===== config.mk =====
export PLATFORM = ihp-sg13g2
export DESIGN_NAME = odd_width_split_flat
export DESIGN_NICKNAME = d
export VERILOG_FILES = /design/src/rtl/odd_width_split_if.sv /design/src/rtl/odd_width_split.sv /design/src/flat_wrapper.sv
export SDC_FILE = /design/constraint.sdc
export NUM_CORES = 1
export LEC_CHECK = 0
export ABC_CLOCK_PERIOD_IN_PS = 1700
export BUFFER_PORTS_ARGS = -buffer_cell sg13g2_buf_4
export CAP_MARGIN = 20
export CORE_MARGIN = 20
export CORE_UTILIZATION = 40
export CTS_CLUSTER_DIAMETER = 40
export DETAILED_ROUTE_END_ITERATION = 7
export PLACE_DENSITY = 0.61
export SKIP_CTS_REPAIR_TIMING = 1
export SYNTH_ARGS = -nofsm -noshare
export SYNTH_HDL_FRONTEND = slang
export SYNTH_SLANG_ARGS = --single-unit

===== constraint.sdc =====
create_clock -name clock -period 1.7 [get_ports clock]
set_clock_uncertainty 0.15 [all_clocks]
set_input_delay 0.085 -clock clock [delete_from_list [all_inputs] [get_ports clock]]
set_output_delay 0.085 -clock clock [all_outputs]
set_load 0.05 [all_outputs]

===== src/rtl/odd_width_split_if.sv =====
// Stream bundle between a wide-word source and a narrow-element consumer.
// The unpacker is the slave: it receives wr_* and produces rd_*.
interface odd_width_split_if #(
    parameter int IN_SIZE  = 16,
    parameter int OUT_SIZE = 12
);
    // Each side: a beat transfers on a clock edge where valid & ready are both high;
    // a source holds data/last stable while valid & !ready, a sink may move ready freely.
    logic [IN_SIZE-1:0]  wr_data;
    logic                wr_vld;
    logic                wr_ready;
    logic                wr_last;
    logic [OUT_SIZE-1:0] rd_data;
    logic                rd_vld;
    logic                rd_ready;
    logic                rd_last;

    modport slave (
        input  wr_data, wr_vld, wr_last, rd_ready,
        output wr_ready, rd_data, rd_vld, rd_last
    );

    modport master (
        output wr_data, wr_vld, wr_last, rd_ready,
        input  wr_ready, rd_data, rd_vld, rd_last
    );
endinterface


===== src/rtl/odd_width_split.sv =====
// Unpacks an MSB-first stream of IN_SIZE-bit words into OUT_SIZE-bit elements using an
// MSB-aligned bit buffer; packet residue shorter than one element is dropped at rd_last.
module odd_width_split #(
    parameter int IN_SIZE  = 16,
    parameter int OUT_SIZE = 12
) (
    input  logic                                clock,
    input  logic                                rst_n,
    odd_width_split_if.slave                    bus,
    output logic [$clog2(IN_SIZE+OUT_SIZE)-1:0] o_dbg_cnt,
    output logic                                o_dbg_last_pend
);
    localparam int BUF_W = IN_SIZE + OUT_SIZE - 1;
    localparam int CNT_W = $clog2(BUF_W + 1);
    localparam logic [CNT_W-1:0] OUT_C  = CNT_W'(OUT_SIZE);
    localparam logic [CNT_W-1:0] OUT2_C = CNT_W'(2 * OUT_SIZE);
    localparam logic [CNT_W-1:0] IN_C   = CNT_W'(IN_SIZE);

    generate
        if (IN_SIZE <= OUT_SIZE) begin : g_param_check
            $error("odd_width_split: IN_SIZE must be greater than OUT_SIZE");
        end
    endgenerate

    logic [BUF_W-1:0] r_buf;
    logic [CNT_W-1:0] r_cnt;
    logic             r_last_pend;

    logic             w_rd_vld;
    logic             w_rd_last;
    logic             w_wr_ready;
    logic             w_fire_i;
    logic             w_fire_o;
    logic [CNT_W-1:0] w_cnt_sh;
    logic [BUF_W-1:0] w_buf_sh;
    logic [BUF_W-1:0] w_ins;

    // Shift out the element being read first, then land the new word right below
    // the bits still held; wr_ready keeps that offset within the buffer.
    always_comb begin
        w_rd_vld   = (r_cnt >= OUT_C);
        w_rd_last  = r_last_pend & w_rd_vld & (r_cnt < OUT2_C);
        w_wr_ready = !r_last_pend & ((r_cnt < OUT_C) | (bus.rd_ready & (r_cnt < OUT2_C)));
        w_fire_o   = w_rd_vld & bus.rd_ready;
        w_fire_i   = bus.wr_vld & w_wr_ready;
        w_cnt_sh   = r_cnt;
        w_buf_sh   = r_buf;
        if (w_fire_o) begin
            w_cnt_sh = r_cnt - OUT_C;
            w_buf_sh = r_buf << OUT_SIZE;
        end
        w_ins = {bus.wr_data, {(BUF_W-IN_SIZE){1'b0}}} >> w_cnt_sh;
    end

    always_ff @(posedge clock or negedge rst_n) begin
        if (!rst_n) begin
            r_buf       <= '0;
            r_cnt       <= '0;
            r_last_pend <= 1'b0;
        end else if (w_fire_o & w_rd_last) begin
            r_buf       <= '0;
            r_cnt       <= '0;
            r_last_pend <= 1'b0;
        end else begin
            r_buf <= w_fire_i ? (w_buf_sh | w_ins) : w_buf_sh;
            r_cnt <= w_fire_i ? (w_cnt_sh + IN_C) : w_cnt_sh;
            if (w_fire_i & bus.wr_last) begin
                r_last_pend <= 1'b1;
            end
        end
    end

    assign bus.rd_vld      = w_rd_vld;
    assign bus.rd_last     = w_rd_last;
    assign bus.rd_data     = r_buf[BUF_W-1 -: OUT_SIZE];
    assign bus.wr_ready    = w_wr_ready;
    assign o_dbg_cnt       = r_cnt;
    assign o_dbg_last_pend = r_last_pend;
endmodule


===== src/flat_wrapper.sv =====
// flat-port wrapper written by rule: the top's interface ports become plain ports
module odd_width_split_flat 
#(
    parameter int IN_SIZE  = 16,
    parameter int OUT_SIZE = 12
)
  (clock, rst_n, o_dbg_cnt, o_dbg_last_pend, bus_wr_data, bus_wr_vld, bus_wr_last, bus_rd_ready, bus_wr_ready, bus_rd_data, bus_rd_vld, bus_rd_last);
  odd_width_split_if #(.IN_SIZE(IN_SIZE), .OUT_SIZE(OUT_SIZE)) bus_i ();
  input  logic clock;
  input  logic rst_n;
  output logic [$clog2(IN_SIZE+OUT_SIZE)-1:0] o_dbg_cnt;
  output logic o_dbg_last_pend;
  input wire logic [$bits(bus_i.wr_data)-1:0] bus_wr_data;
  input wire logic [$bits(bus_i.wr_vld)-1:0] bus_wr_vld;
  input wire logic [$bits(bus_i.wr_last)-1:0] bus_wr_last;
  input wire logic [$bits(bus_i.rd_ready)-1:0] bus_rd_ready;
  output wire logic [$bits(bus_i.wr_ready)-1:0] bus_wr_ready;
  output wire logic [$bits(bus_i.rd_data)-1:0] bus_rd_data;
  output wire logic [$bits(bus_i.rd_vld)-1:0] bus_rd_vld;
  output wire logic [$bits(bus_i.rd_last)-1:0] bus_rd_last;
  assign bus_i.wr_data = bus_wr_data;
  assign bus_i.wr_vld = bus_wr_vld;
  assign bus_i.wr_last = bus_wr_last;
  assign bus_i.rd_ready = bus_rd_ready;
  assign bus_wr_ready = bus_i.wr_ready;
  assign bus_rd_data = bus_i.rd_data;
  assign bus_rd_vld = bus_i.rd_vld;
  assign bus_rd_last = bus_i.rd_last;
  odd_width_split #(.IN_SIZE(IN_SIZE), .OUT_SIZE(OUT_SIZE)) u_core (.clock(clock), .rst_n(rst_n), .bus(bus_i), .o_dbg_cnt(o_dbg_cnt), .o_dbg_last_pend(o_dbg_last_pend));
endmodule

---- Word-level counts from Yosys, hierarchy flattened ----
Index checks and enable logic that the tools add are counted.
operators by class
  add/sub/neg operators ................... 2
  order comparisons ....................... 3
  shifts and indexed selects .............. 1
  muxes and demuxes ....................... 8
  bitwise gates (word level) .............. 10
  reduce and logical (&&, ||, !) cells .... 2
operator list
  cell                                                  count
  two-way mux 27 bit                                    3
  bitwise OR 27 bit                                     1
  right shift 27 x 5 -> 27 bit                          1
  two-way mux 5 bit                                     3
  AND 1 bit                                             8
  adder 5 bit (second input constant)                   1
  >= comparator 5 x 4 -> 1 bit (second input constant)  1
  < comparator 5 x 4 -> 1 bit (second input constant)   1
  < comparator 5 bit (second input constant)            1
  subtractor 5 x 4 -> 5 bit (second input constant)     1
  two-way mux 1 bit                                     2
  nonzero test 2 bit                                    1
  zero test 1 bit                                       1
  bitwise OR 1 bit                                      1
storage, ports and cells
  flip-flop bits (word level) ............. 33
  output and inout port bits .............. 21

---- Depth between registers and ports, before layout ----
Gate-level depths: netlist of the first run.
  depth in word-level cells ............... 8
  depth in mapped cells ................... 8
  depth with buffers taken out ............ 5

---- Worst setup path after synthesis of the first run ----
No wires, ideal clock.
  kind .................................... flip-flop to flip-flop
  start point ............................. reg u_core.r_cnt[3], in the netlist u_core.o_dbg_cnt[3]
  end point ............................... reg u_core.r_buf[20]
  setup time .............................. 121 ps
  data arrival time ....................... 1373 ps
  data required time ...................... 1429 ps
  setup slack ............................. 56 ps
  stages on the path, launching flop included .. 8
  path through ............................ dfrbpq_1 -> buf_16 -> nand3b_1 -> a21oi_1 -> and2_1 -> buf_2 -> buf_4 -> nor2_1
RTL lines
  item                          line                   source
  from (decl)                   odd_width_split.sv:26  logic [CNT_W-1:0] r_cnt;
  from (signal assigned)        odd_width_split.sv:66  r_cnt <= w_fire_i ? (w_cnt_sh + IN_C) : w_cnt_sh;
  >= comparator 5 x 4 -> 1 bit  odd_width_split.sv:41  w_rd_vld = (r_cnt >= OUT_C);
  AND 1 bit                     odd_width_split.sv:42  w_rd_last = r_last_pend & w_rd_vld & (r_cnt < OUT2_C);
  AND 1 bit (*)                 odd_width_split.sv:42
  net bus_rd_last               flat_wrapper.sv:20     output wire logic [$bits(bus_i.rd_last)-1:0] bus_rd_last;
  AND 1 bit (*)                 odd_width_split.sv:60  end else if (w_fire_o & w_rd_last) begin
  two-way mux 27 bit (*)        odd_width_split.sv:60
  to (signal assigned)          odd_width_split.sv:65  r_buf <= w_fire_i ? (w_buf_sh | w_ins) : w_buf_sh;
  to (decl)                     odd_width_split.sv:25  logic [BUF_W-1:0] r_buf;
Mark *: on every way through the listed nets, which the timed path passes. The rest lies on a longest branch.
A chain may end at the register's enable or synchronous reset.

---- Worst setup path in the final report of the first run ----
  start point ............................. reg u_core.r_cnt[3], in the netlist u_core.o_dbg_cnt[3]
  end point ............................... reg u_core.r_buf[26]
on the way
  word-level cells in the longest chain between the ends .. 7
ends and longest elaborated chain
  item                                                                       line
  >= comparator 5 x 4 -> 1 bit / < comparator 5 bit (equally long branches)  odd_width_split.sv:41, odd_width_split.sv:42, odd_width_split.sv:43
  AND 1 bit, on equally long branches                                        odd_width_split.sv:44, odd_width_split.sv:43
  two-way mux 5 bit / bitwise OR 1 bit (equally long branches)               odd_width_split.sv:48, odd_width_split.sv:43
  right shift 27 x 5 -> 27 bit / AND 1 bit (equally long branches)           odd_width_split.sv:52, odd_width_split.sv:43
  bitwise OR 27 bit / AND 1 bit (equally long branches)                      odd_width_split.sv:65, odd_width_split.sv:45
  two-way mux 27 bit                                                         odd_width_split.sv:65
  two-way mux 27 bit (*)                                                     odd_width_split.sv:60
Every way passes the cells marked *; elsewhere a longest branch is shown, timed or not.

==> metrics, run 1 <==
clock insertion delay at the later pin of the skew report=0.22 ns; Synth Register Bits=31; kind of cell adding the most delay to the critical path=simple AND/OR/NAND/NOR gates; share of post-route cells with drive strength above 1=0.136; DRC Markers=0; drt first pass iters=4; area of the multi-input gates=2620 um^2; # Taps=0; H-tree levels=3; Sw Pwr=1.75 mW; VDD IR max=6.36 mV; RSZ-0062 raised after global routing=false; DRT Wirelength=11700 um; first-pass GRT wire length=17700 um; port bufs=39; TritonCTS Buffers=9; DR vias/cell=6.65; Root Driver=buf_4; GP Congestion=0.497; boundary pin count=42; leakage power figure=404 nW; global route overflow=0; cell-internal power=2.54 mW; fin crit share=0.906; post-place instance area=5150 um^2; Layout Cells excl Fill=419; TritonCTS clock tree=built; Final Net Count=441; Slew Viols, Final=0; ant diodes=0; slowest stage delay, CP=0.32 ns; Die X=149 um; power share of the combinational group=0.549; overall routing resource usage=0.0717; WL per Instance=27.8 um; crit path launch type=flip-flop; outcome=completed; min Tclk post-route=1.54 ns; Final setup viols=0; initial antenna violation count=0; post-synthesis sequential area ratio=0.319; cells after synthesis=352; Critical Path AT=1.49 ns; Design Power=4.28 mW; Core Box Area=11500 um^2; CP cell instances=buf_1 > and2_1 > a21oi_1 > nor3_1 > a221oi_1 > nor2_1; CP Capture Type=flip-flop; Clock Sinks=31; Hold Fails Final Rpt=0; pin count of the biggest net entering global routing=9; via count=2788; Seq pwr share=0.364; Hold Crit Class=in2reg; Buf+Inv Stages, Crit Path=1; max-fanout violation count=0; clock-pin slew on the worst setup and hold paths=0.04 ns; Starting Density=0.414; Routed Antenna Nets=0; post-detail-place hpwl=9160 um; Fill cells=723; synth warn=1; worst rel slew slack=0.851; switch share=0.408; syn_area_per_cell=13.5 um^2; Core Rows=28; crit-path max FO=8; worst-margin pin slew=0.372 ns; clock share of power=0.087; cell area after synthesis=4760 um^2; Power Dens Cells=784 nW/um^2; Fin Hold WS=0.00127 ns; Register Area=1520 um^2; die footprint=22200 um^2; f_max=0.649 GHz; Clock Tree Buf Depth=2; starting DRC count in detailed routing=219; synth unique cells=29; number of global-route vias before repair=2673; Syn-to-layout area delta=14.8%; crit path max-delay cell type=nor3_1; Die Y=149 um; fin area=5460 um^2; Setup TNS=0 ns; Placed Instances=398; WS Path Type=reg2reg; required time worst endpoint=1.65 ns; max-cap viol count=0
-- worst register-to-register path, delay by kind of cell (launching register included) --
family,cells,stage delay (ns)
compound gates,2,0.28
buf+inv,1,0.19
flops,1,0.26
simple gates,3,0.54
-- state kept, by name (all words and copies together), names as in the netlist --
signal and count:
u_core.o_dbg_cnt 3, u_core.o_dbg_last_pend 1, u_core.r_buf 27
-- power by group through the flow --
stage               registers [mW]  clock network, mW  logic (mW)
finish                        1.56              0.372        2.35
global route                  1.58              0.410        2.55
detailed placement            1.57                  0        2.32
global placement              1.57                  0        2.31
floorplan                     1.59                  0        1.82
CTS                           1.56              0.382        2.33
-- layout make-up --
cell class / instances / share of cell area
clock inverters: 1 / 0.000997
repair buffers: 98 / 0.207
multi-input cells: 270 / 0.480
clock buffers: 9 / 0.0239
inverters: 8 / 0.00797
tie cells: 2 / 0.00266
flip-flops and latches: 31 / 0.278
-- worst paths after layout --
| path | to | slack, ns | start | depth (start not counted) |
|---|---|---|---|---|
| setup reg to reg | u_core.r_buf[26]$_DFF_PN0_ | 0.16 | u_core.o_dbg_cnt[3]$_DFF_PN0_ | 6 |
| min in group asynchronous | u_core.r_buf[22]$_DFF_PN0_ | 0.29 | rst_n | 2 |
| hold / removal | u_core.r_buf[4]$_DFF_PN0_ | 0.001 | bus_wr_data[5] | 3 |
| max in group asynchronous | u_core.o_dbg_cnt[2]$_DFF_PN0_ | 0.82 | rst_n | 3 |
| hold reg to reg | u_core.r_buf[1]$_DFF_PN0_ | 0.13 | u_core.r_buf[1]$_DFF_PN0_ | 1 |
| setup / recovery | u_core.r_buf[26]$_DFF_PN0_ | 0.16 | u_core.o_dbg_cnt[3]$_DFF_PN0_ | 6 |
-- cell usage after synthesis, drive strengths merged --
cell type | n | area, um^2
a21o | 9 | 114
a21oi | 25 | 232
a221oi | 15 | 218
a22oi | 17 | 184
and2 | 13 | 118
and3 | 1 | 12.7
buf | 42 | 568
dfrbpq | 31 | 1520
inv | 8 | 43.5
mux2 | 11 | 200
nand2 | 34 | 254
nand2b | 22 | 200
nand3 | 18 | 163
nand3b | 4 | 50.8
nor2 | 32 | 236
nor2b | 3 | 27.2
nor3 | 5 | 45.4
nor4 | 4 | 43.5
o21ai | 49 | 445
or2 | 7 | 63.5
or3 | 1 | 12.7
tielo | 1 | 7.26
-- placed cells by master (no fill, tap or decap), types with 15 or more instances in the layout --
cell type / netlist / routed
o21ai_1: 49 / 49
nand3_1: 18 / 18
nand2_1: 32 / 32
buf_4: 4 / 50
dfrbpq_1: 31 / 31
a221oi_1: 15 / 15
a22oi_1: 17 / 17
a21oi_1: 24 / 24
nand2b_1: 22 / 22
nor2_1: 31 / 31
buf_1: 17 / 43
-- per-stage QoR --
step	utilization	setup WS, ns
final	0.476	0.160
after floorplan	-	0.0562
after detailed placement	0.448	0.176
after CTS	0.460	0.174
after global routing	0.476	0.0594
after global placement	0.448	0.168
-- cells by family after synthesis --
kind of cell / count (synthesis) / share of synthesized area
AOI/OAI and AO/OA: 115 / 0.251
muxes: 11 / 0.0420
buffers and inverters: 50 / 0.129
DFF: 31 / 0.319
and+or+nand+nor: 144 / 0.258
other: 1 / 0.00153
-- routing by layer --
layer,share of wire,wire length (um),track usage,up-vias
Metal4,0.067,778,0.00127,2
Metal3,0.45,5270,0.117,121
Metal1,-,-,-,1382
Metal2,0.48,5620,0.176,1283
Metal5,0.00017,2,0,-
Power figures use the tool's default switching activity.
==> run 2: changes to the inputs <==
Settings changed: ABC_CLOCK_PERIOD_IN_PS 1700 to 1410, PLACE_DENSITY 0.61 to 0.63.
Clock period 1.7 ns to 1.41 ns, I/O delays scaled along.
==> metrics, run 2 (synthesized netlist as in run 1, its figures left out) <==
port bufs=39 (unchanged); min Tclk post-route=1.32 ns (was 1.54 ns); pin count of the biggest net entering global routing=9 (unchanged); Power Dens Cells=942 nW/um^2 (was 784 nW/um^2); DRT Wirelength=11700 um (about the same); clock-pin slew on the worst setup and hold paths=0.04 ns (about the same); area of the multi-input gates=2640 um^2 (was 2620 um^2); Metal3 WL post-DR=5370 um (was 5270 um); max-cap viol count=0 (unchanged); Final Net Count=453 (was 441); VDD IR max=12.5 mV (was 6.36 mV); Slew Viols, Final=0 (unchanged); CP Capture Type=flip-flop (unchanged); crit-path max FO=8 (unchanged); Starting Density=0.414 (unchanged); Design Power=5.33 mW (was 4.28 mW); Final setup viols=0 (unchanged); clock insertion delay at the later pin of the skew report=0.22 ns (about the same); via count=2823 (was 2788); DR vias/cell=6.46 (was 6.65); final worst slack=0.0895 ns (was 0.160 ns); Core Box Area=11500 um^2 (unchanged); boundary pin count=42 (unchanged); number of global-route vias before repair=2743 (was 2673); Setup TNS=0 ns (unchanged); Reg with most FFs=u_core.r_buf (unchanged); f_max=0.757 GHz (was 0.649 GHz); Fin Hold WS=0.0116 ns (was 0.00127 ns); required time worst endpoint=1.36 ns (was 1.65 ns); max-fanout violation count=0 (unchanged); initial antenna violation count=0 (unchanged); post-place instance area=5270 um^2 (was 5150 um^2); Clock Tree Buf Depth=2 (unchanged); worst rel slew slack=0.890 (was 0.851); RSZ-0062 raised after global routing=false (unchanged); DRC Markers=0 (unchanged); routed wl Metal4=772 um (was 778 um); Clock Sinks=31 (unchanged); fin crit share=0.937 (was 0.906); Post-Route Utilization=0.493 (was 0.476); pre-CTS setup slack=0.0799 ns (was 0.176 ns); Layout Cells excl Fill=437 (was 419); Hold Fails Final Rpt=0 (unchanged); fin area=5660 um^2 (was 5460 um^2); Core Rows=28 (unchanged); WS Path Type=reg2reg (unchanged); Hold Crit Class=in2reg (unchanged); # Taps=0 (unchanged); die footprint=22200 um^2 (unchanged); Die Y=149 um (unchanged); most frequent cells in the layout=buf_1 (50), o21ai_1 (49), buf_4 (48), nand2_1 (32), nor2_1 (31) (was buf_4 (50), o21ai_1 (49), buf_1 (43), nand2_1 (32)); share of post-route cells with drive strength above 1=0.169 (was 0.136); H-tree levels=3 (unchanged); TritonCTS Buffers=9 (unchanged); crit path max-delay cell type=dfrbpq_2 (was nor3_1); commonest non-fill, non-tap cell in the layout=buf_1 (was buf_4); Routed Antenna Nets=0 (unchanged); starting DRC count in detailed routing=171 (was 219); Register Area=1520 um^2 (about the same); Largest register FFs=27 (unchanged); Placed Instances=409 (was 398); Fill cells=721 (was 723); first-pass GRT wire length=17900 um (was 17700 um); ant diodes=0 (unchanged); GP Congestion=0.501 (was 0.497); WL per Instance=26.7 um (was 27.8 um); CP cell instances=buf_1 > buf_1 > mux2_1 > o21ai_1 > mux2_1 > o21ai_1 (was buf_1 > and2_1 > a21oi_1 > nor3_1 > a221oi_1 > nor2_1); outcome=completed (unchanged); Die X=149 um (unchanged); drt first pass iters=4 (unchanged); Critical Path AT=1.27 ns (was 1.49 ns); slowest stage delay, CP=0.22 ns (was 0.32 ns); Root Driver=buf_4 (unchanged); leakage power figure=391 nW (was 404 nW); Syn-to-layout area delta=19.0% (was 14.8%); worst-margin pin slew=0.275 ns (was 0.372 ns); global route overflow=0 (unchanged); crit path launch type=flip-flop (unchanged); TritonCTS clock tree=built (unchanged); wl on Metal2=5530 um (was 5620 um); post-detail-place hpwl=9350 um (was 9160 um); overall routing resource usage=0.0726 (was 0.0717)
==> run 2: path summary, 6_finish.rpt <==
kind                            cells after the start                             to                     startpoint  slack [ns]
max in group asynchronous                           3  u_core.o_dbg_cnt[4]$_DFF_PN0_                          rst_n        0.52
worst max register to register                      6     u_core.r_buf[13]$_DFF_PN0_  u_core.o_dbg_cnt[3]$_DFF_PN0_        0.09
worst min-delay path                                3      u_core.r_buf[7]$_DFF_PN0_                 bus_wr_data[4]        0.01
worst min register to register                      1      u_core.r_buf[2]$_DFF_PN0_      u_core.r_buf[2]$_DFF_PN0_        0.13
min in group asynchronous                           2     u_core.r_buf[17]$_DFF_PN0_                          rst_n        0.27
worst max-delay path                                6     u_core.r_buf[13]$_DFF_PN0_  u_core.o_dbg_cnt[3]$_DFF_PN0_        0.09
==> run 2: layout make-up <==
type | instances | share of cell area
clock buffer | 15 | 0.0308
clock inverter | 1 | 0.000962
inverter | 8 | 0.00769
multi-input combinational | 270 | 0.466
sequential | 31 | 0.269
tie | 2 | 0.00256
timing repair buffer | 110 | 0.223
==> run 2: layer usage <==
metal,part of all wire,global-route usage,vias up
Metal3,0.46,0.118,127
Metal4,0.066,0,2
Metal1,-,-,1421
Metal5,0.00026,0,-
Metal2,0.47,0.180,1273
==> run 2: power breakdown <==
group          switching (mW)  total, mW  internal, mW
combinational            1.75       2.94          1.19
clock                   0.224      0.507         0.283
sequential              0.166       1.88          1.72
total                    2.14       5.33          3.19
==> run 2: critical path: cells and delay by family, from the launching register on <==
| kind | cells | cell delay, ns |
|---|---|---|
| flops | 1 | 0.22 |
| compound gates | 2 | 0.17 |
| mux | 2 | 0.34 |
| buf+inv | 2 | 0.32 |
